--- src/rtl/xu_fctr_mt_pkg.sv ---
// Shared constants for the XU multi-thread flush/stall delay counter.
// The thread-count default lives here so integrations size every XU counter the same way.
package xu_fctr_mt_pkg;
   localparam int XU_THREADS     = 2;
   localparam int XU_DELAY_WIDTH = 4;
endpackage

--- src/rtl/xu_fctr_chan.sv ---
// One counter channel: holds the stretch counter and expiry flag for a single thread.
// It resolves cancel/set/hold/decrement priority and produces the stretched request.
module xu_fctr_chan #(
   parameter int DELAY_WIDTH = 4,
   parameter bit PASSTHRU    = 1'b1,
   parameter bit RETRIGGER   = 1'b1
) (
   input  logic                   nclk,
   input  logic                   sreset,
   input  logic                   din,
   input  logic [DELAY_WIDTH-1:0] delay,
   input  logic                   cancel,
   input  logic                   hold,
   output logic                   dout,
   output logic                   done,
   output logic                   active
);
   localparam logic [DELAY_WIDTH-1:0] ONE = DELAY_WIDTH'(1);

   logic [DELAY_WIDTH-1:0] cnt;
   logic [DELAY_WIDTH-1:0] cnt_nxt;
   logic                   done_q;
   logic                   done_nxt;
   logic                   set_ok;

   always_comb begin
      active   = (cnt != '0);
      // Without retrigger a set is only taken by an idle channel.
      set_ok   = din && (RETRIGGER || !active);
      cnt_nxt  = cnt;
      done_nxt = 1'b0;
      if (cancel) begin
         cnt_nxt = '0;
      end else if (set_ok) begin
         cnt_nxt = delay;
      end else if (hold) begin
         cnt_nxt = cnt;
      end else if (active) begin
         cnt_nxt  = cnt - ONE;
         done_nxt = (cnt == ONE);
      end else begin
         cnt_nxt = '0;
      end
   end

   always_ff @(posedge nclk) begin
      if (sreset) begin
         cnt    <= '0;
         done_q <= 1'b0;
      end else begin
         cnt    <= cnt_nxt;
         done_q <= done_nxt;
      end
   end

   assign dout = active | (PASSTHRU & din & ~cancel);
   assign done = done_q;
endmodule

--- src/rtl/xu_fctr_mt.sv ---
// Multi-thread flush/stall delay counter: one independent stretch channel per thread,
// with a registered-state summary of whether any channel is still counting.
module xu_fctr_mt
   import xu_fctr_mt_pkg::*;
#(
   parameter int THREADS     = XU_THREADS,
   parameter int DELAY_WIDTH = XU_DELAY_WIDTH,
   parameter bit PASSTHRU    = 1'b1,
   parameter bit RETRIGGER   = 1'b1
) (
   input  logic                           nclk,
   input  logic                           sreset,
   input  logic [THREADS-1:0]             din,
   input  logic [THREADS*DELAY_WIDTH-1:0] delay,
   input  logic [THREADS-1:0]             cancel,
   input  logic                           hold,
   output logic [THREADS-1:0]             dout,
   output logic [THREADS-1:0]             done,
   output logic                           any_active
);
   logic [THREADS-1:0] active;

   for (genvar t = 0; t < THREADS; t++) begin : g_chan
      xu_fctr_chan #(
         .DELAY_WIDTH (DELAY_WIDTH),
         .PASSTHRU    (PASSTHRU),
         .RETRIGGER   (RETRIGGER)
      ) u_chan (
         .nclk   (nclk),
         .sreset (sreset),
         .din    (din[t]),
         .delay  (delay[t*DELAY_WIDTH +: DELAY_WIDTH]),
         .cancel (cancel[t]),
         .hold   (hold),
         .dout   (dout[t]),
         .done   (done[t]),
         .active (active[t])
      );
   end

   // Built from counter state only, so a passthru request never shows up here.
   assign any_active = |active;
endmodule

--- config.mk ---
export PLATFORM = asap7
export DESIGN_NAME = xu_fctr_mt
export DESIGN_NICKNAME = d
export VERILOG_FILES = /design/src/rtl/xu_fctr_mt_pkg.sv /design/src/rtl/xu_fctr_chan.sv /design/src/rtl/xu_fctr_mt.sv
export SDC_FILE = /design/constraint.sdc
export NUM_CORES = 1
export LEC_CHECK = 0
export ABC_AREA = 1
export BUFFER_PORTS_ARGS = -buffer_cell BUFx4_ASAP7_75t_R
export CAP_MARGIN = 20
export CORE_UTILIZATION = 30
export CORNER = BC
export DETAILED_ROUTE_END_ITERATION = 12
export SYNTH_ARGS = -nofsm -noshare
export SYNTH_HDL_FRONTEND = slang
export SYNTH_SLANG_ARGS = --single-unit
export TNS_END_PERCENT = 1
--- constraint.sdc ---
# times in ps, capacitances in fF
create_clock -name nclk -period 121 [get_ports nclk]
set_input_delay 18.15 -clock nclk [delete_from_list [all_inputs] [get_ports nclk]]
set_output_delay 18.15 -clock nclk [all_outputs]
set_load 1 [all_outputs]
==> impl_metrics.toml, run 1 <==
[finish]
fin_util = 0.4550
finalNonFillerCells = 169
num-nets-final = 143
layout_commonest_cell = "BUFx4"
final_cell_mix = "17 x BUFx4, 16 x INVx1, 14 x BUFx3"
seqCellArea_um2 = 2.945
drive_above_1_share = 0.4646
multiInputGateArea_um2 = 6.401
fillerInstances = 196
diodes = 0
area_growth_pct = 44.73

[worst_setup_path]
critPathArrivalTime_ps = 138
worst-setup-path-type = "flip-flop to output port"
start_kind = "flip-flop"
required_ps = 103
cp-end-kind = "output port"
crit_path_max_fanout = 3

[grt]
grt_use_total = 0.04651
first_global_vias = 881
grt_max_degree = 8
grt_overflow = 0
grt_pass1_wl_um = 351

[run_status]
violations = "negative setup slack"
status = "complete, but fails checks"

[min_path]
hold_class = "primary input to flip-flop"

[placed_design]
place_inst = 164
portBuffers = 19
routabilityCongestion = 0.4654
detailed_place_hpwl_um = 173.1

[power]
p_leak_nw = 10.05
pwr_density_cell_mw_per_mm2 = 22830
ir_drop_mv = 11.56
p_total_uw = 343.5

[clock_tree]
cts_tree = "done"
clock_latency_ps = 29
cts_buffer_depth = 2
clock-root-buffer = "BUFx2"
cts_buffers = 3
htreeDepth = 1
cts_hold_buf = 0
clk_pin_slew_ps = 16
cts.sinks = 10

[floorplan]
initial_utilization = 0.3144
io_pins = 20
rows = 21
core_um2 = 33.07
die_w_um = 7.886
fp.dieH_um = 7.886
fp.dieArea_um2 = 62.19

[logic_synthesis]
ys.flop_type = "DFFHQNx1"
postSynthRegisterBits = 10
yosys_warnings = 1
syn_avg_cell_area_um2 = 0.1106
async_flop_share = 0
synthCells = 94
ys_seq_area_frac = 0.2805
syn_nets = 109
syn-cell-area_um2 = 10.40
ys_types = 20

[sta]
min_period_ps = 156.1
fin_ws_ps = -35.07
fin_worst_skew_ps = 0.1493
worst_slew_pin_slew_ps = 31.10
drv_slew = 0
rsz0062_at_grt = "yes"
maxSlewHeadroom = 0.9028
fin_crit_sh = 1.290
holdWs_ps = 7.701
max_freq_ghz = 6.407
hold_viol = 0
finalSetupTns_ps = -114.1
finalSetupViolCount = 5

[detailed_routing]
drt-m2-wl_um = 70
drc = 0
routed_via_density = 4.657
wl_m3_um = 103
wl_m4_um = 19
ant_nets = 0
vias = 787
drt_iter0_drc = 5
routedWlPerCell_um = 1.189
dr.pass1.iters = 2
wirelength_um = 201

[job]
drv_cap = 0
metal layers:
layer  share of wire  global-route usage  up-vias
M1                 -                   -      354
M2              0.35             0.07963      388
M3              0.51              0.1043       33
M4             0.095             0.02917       12
M5             0.040             0.01297        0
M6                 0                   0        0
M7                 0                   0        -
flip-flops by register name, indices dropped and copies added (netlist names):
signal / count
g_chan.u_chan.cnt: 8
g_chan.u_chan.done: 2
Yosys cell counts (2+ instances only):
library cell   n  area share
AOI21x1        6       0.067
BUFx2          4       0.028
AND4x1         2       0.020
AND3x1         3       0.025
OA21x2         3       0.029
NAND2x1       15        0.13
DFFHQNx1      10        0.28
OAI21x1        5       0.056
INVx1         16       0.067
AND2x2         6       0.050
NOR2x2         2       0.028
INVx2          2       0.011
NOR2x1        10       0.084
AOI22x1        3       0.042
AO21x1         2       0.017
final timing paths:
check | start | endpoint | slack, ps | cells after the start
worst max-delay path | g_chan[0].u_chan.cnt[1]$_SDFFE_PP0P_ | any_active | -35 | 5
worst min-delay path | delay[5] | g_chan[1].u_chan.cnt[1]$_SDFFE_PP0P_ | 8 | 3
worst max register to register | g_chan[0].u_chan.cnt[1]$_SDFFE_PP0P_ | g_chan[0].u_chan.cnt[1]$_SDFFE_PP0P_ | -7 | 7
worst min register to register | g_chan[0].u_chan.cnt[3]$_SDFFE_PP0P_ | g_chan[0].u_chan.done$_SDFF_PP0_ | 54 | 2
critical path, cell delays in order, from the launching register on:
cell      delay (ps)
DFFHQNx2          44
NAND2x1           14
INVx1              8
NAND2x1           12
OR2x2             17
BUFx6f            11
cells by family (layout without fill, tap and decap cells):
family / after synthesis / count (layout) / synth area share
simple gates: 41 / 41 / 0.3717
compound gates: 19 / 19 / 0.2118
buf+inv: 23 / 56 / 0.1206
flops: 10 / 10 / 0.2805
xor+xnor: 1 / 1 / 0.01543
per-stage QoR:
stage,area (um^2),setup slack (ps)
6_report,15.05,-35.07
2_1_floorplan,10.42,-12.56
3_3_place_gp,14.38,-4.733
3_5_place_dp,14.38,-6.784
4_1_cts,14.99,-37.85
5_1_grt,15.05,-42.07
layout make-up:
cell class	count	share of cell area
well taps	42	0.08140
flip-flops and latches	10	0.1957
repair buffers	34	0.2238
clock buffers	4	0.01938
inverters	18	0.05426
multi-input cells	61	0.4254
power by group:
part / internal [mW] / leakage, nW / switching (mW)
sequential: 0.130 / 1.73 / 0.00223
combinational: 0.0657 / 8.15 / 0.0553
clock: 0.0438 / 0.174 / 0.0466
total: 0.239 / 10.1 / 0.104
what timing repair did:
item | in CTS | in global routing
pin swaps | 7 | 2
resized for setup | 6 | 1
setup endpoints to repair | 3 | 6
endpoints found under the hold margin | 0 | 0
setup buffers | 1 | 0
(Power assumes the default switching activity.)
==> run 2, diff against run 1 <==
- SYNTH_HIERARCHICAL: default -> 1
- SYNTH_MINIMUM_KEEP_SIZE: default -> 0
==> run 2 against run 1 <==
The flow still finishes with violations (negative setup slack). Sequential cell count is the same. Cell count fell by 3.0%. Hold slack about the same. Clock skew rose by 0.056 ps.
==> impl_metrics.toml, run 2 <==
[run_status]
status = "complete, but fails checks"
violations = "negative setup slack"

[logic_synthesis]
postSynthRegisterBits = 10
synth_common_cells = "16 x INVx1, 10 x DFFHQNx1"
synthCells = 85
yosys_warnings = 34
yosys.area.top_type_share = 0.2786
syn-cell-area_um2 = 10.47
synth_top_cells_by_area = "DFFHQNx1 28%, AOI22x1 8.4%, NAND2x2 7.0%"
yosys.area.top_type = "DFFHQNx1"
ys_types = 20
ys.flop_type = "DFFHQNx1"
ys_seq_area_frac = 0.2786
syn_nets = 100
yosysMostFrequentCell = "INVx1"
syn_avg_cell_area_um2 = 0.1232
async_flop_share = 0

[detailed_routing]
routedWlPerCell_um = 1.146
ant_nets = 0
drt_iter0_drc = 12
wirelength_um = 188
dr.pass1.iters = 2
routed_via_density = 4.677
drc = 0
vias = 767

[finish]
finalNonFillerCells = 164
regMostFlops = "g_chan.u_chan/cnt"
area_growth_pct = 44.99
final_cell_mix = "16 x INVx1, 16 x BUFx3, 16 x BUFx4"
drive_above_1_share = 0.5164
final_area_um2 = 15.18
largest_reg_flops = 8
num-nets-final = 138
diodes = 0

[worst_setup_path]
critical_path.top_delay_family = "flip-flops"
cp-end-kind = "output port"
max_stage_delay_ps = 47
worstPathBufferInverterCount = 2
path_cells = "NAND2x2, NOR2x2, NAND2x2, INVx2, NAND2x2, BUFx6f"
worst-setup-path-type = "flip-flop to output port"
start_kind = "flip-flop"
crit_path_max_fanout = 2
worst_path_max_delay_cell = "DFFHQNx2"
required_ps = 103
critPathMostFrequentCell = "NAND2x2"
critPathArrivalTime_ps = 140

[grt]
grt_use_m3 = 0.08562
grt_pass1_wl_um = 337
grt_overflow = 0
grt_use_m2 = 0.09158
grt_max_degree = 9
grt_use_total = 0.04525
busiest_layer = "M2"
first_global_vias = 832
grt_use_m4 = 0.01584

[placed_design]
detailed_place_hpwl_um = 168.4
portBuffers = 19
place_inst = 160
place_ws_ps = -9.646
place_area_um2 = 14.76
routabilityCongestion = 0.4613

[sta]
rsz0062_at_grt = "yes"
worst_slew_pin_slew_ps = 44.21
finalSetupViolCount = 3
maxSlewHeadroom = 0.8618
fin_ws_ps = -37.17
finalSetupTns_ps = -107.3
drv_slew = 0
min_period_ps = 158.2
fin_worst_skew_ps = 0.2050
fin_crit_sh = 1.307
hold_viol = 0
max_freq_ghz = 6.322

[clock_tree]
clock-root-buffer = "BUFx2"
clk_pin_slew_ps = 15
clock_latency_ps = 29
cts_buffer_depth = 2
cts_hold_buf = 0
cts_tree = "done"
htreeDepth = 1
cts_buffers = 3
cts.sinks = 10

[floorplan]
fp.dieH_um = 7.907
die_w_um = 7.907
rows = 21
core_um2 = 33.07
io_pins = 20
fp.dieArea_um2 = 62.52
initial_utilization = 0.3166

[job]
drv_cap = 0

[power]
ir_drop_mv = 11.40
p_total_uw = 338.8
pwr_density_cell_mw_per_mm2 = 22330
p_leak_nw = 9.891

[min_path]
hold_class = "primary input to flip-flop"
==> run 2: cell types whose count changed in the layout (fill, tap and decap cells not counted), moves of 3 or more <==
cell and delta:
NAND2x2 +3, AND2x2 -4, OAI21x1 -3, NAND2x1 -7, AOI22x1 +3, NOR2x1 -3
==> run 2: routing by layer <==
metal,vias up,routed length (um)
M7,-,0
M2,384,75
M1,344,-
M6,0,0
M3,28,84
M5,0,13
M4,11,15
==> run 2: logic make-up (layout without fill, tap and decap cells) <==
family,Yosys count,after routing,synth area share
flip-flops,10,10,0.2786
XOR/XNOR,2,2,0.03064
AO/OA/AOI/OAI,22,22,0.2618
AND/OR/NAND/NOR,29,29,0.3120
buffers and inverters,22,59,0.1170
==> run 2: where the power goes <==
part | internal [mW] | total, mW | switching [mW]
combinational | 0.0636 | 0.116 | 0.0527
clock | 0.0438 | 0.0879 | 0.0441
sequential | 0.130 | 0.135 | 0.00494
==> run 2: final cells by class <==
| cell class | instances | area [um^2] |
|---|---|---|
| clock buffer | 4 | 0.2916 |
| fill | 188 | 17.89 |
| inverter | 20 | 0.9331 |
| multi-input combinational | 53 | 6.328 |
| sequential | 10 | 2.931 |
| tap | 42 | 1.225 |
| timing repair buffer | 35 | 3.470 |
==> run 2: tightest hold or removal path, delay by kind of cell <==
kind,cells,cell delay [ps]
buffers and inverters,1,16
AO/OA/AOI/OAI,2,15
==> run 2: per-stage QoR <==
step	hold slack [ps]	util
after floorplan	22.18	-
after global placement	40.15	0.4462
after detailed placement	40.45	0.4462
after CTS	7.372	0.4590
after global routing	7.385	0.4590
final	7.745	0.4590
==> run 2: repair_timing <==
item,in CTS,in global routing
endpoints found under the setup margin,5,8
setup buffers,0,0
pin swaps,3,1
resized for setup,6,0
==> run 2: path summary, 6_finish.rpt <==
kind	slack (ps)	start	endpoint	cells past startpoint
max reg2reg	0.1	g_chan[0].u_chan/cnt[0]$_SDFFE_PP0P_	g_chan[0].u_chan/cnt[1]$_SDFFE_PP0P_	5
min reg2reg	60	g_chan[1].u_chan/cnt[3]$_SDFFE_PP0P_	g_chan[1].u_chan/cnt[3]$_SDFFE_PP0P_	3
max	-37	g_chan[0].u_chan/cnt[0]$_SDFFE_PP0P_	any_active	6
min	8	delay[2]	g_chan[0].u_chan/cnt[2]$_SDFFE_PP0P_	3
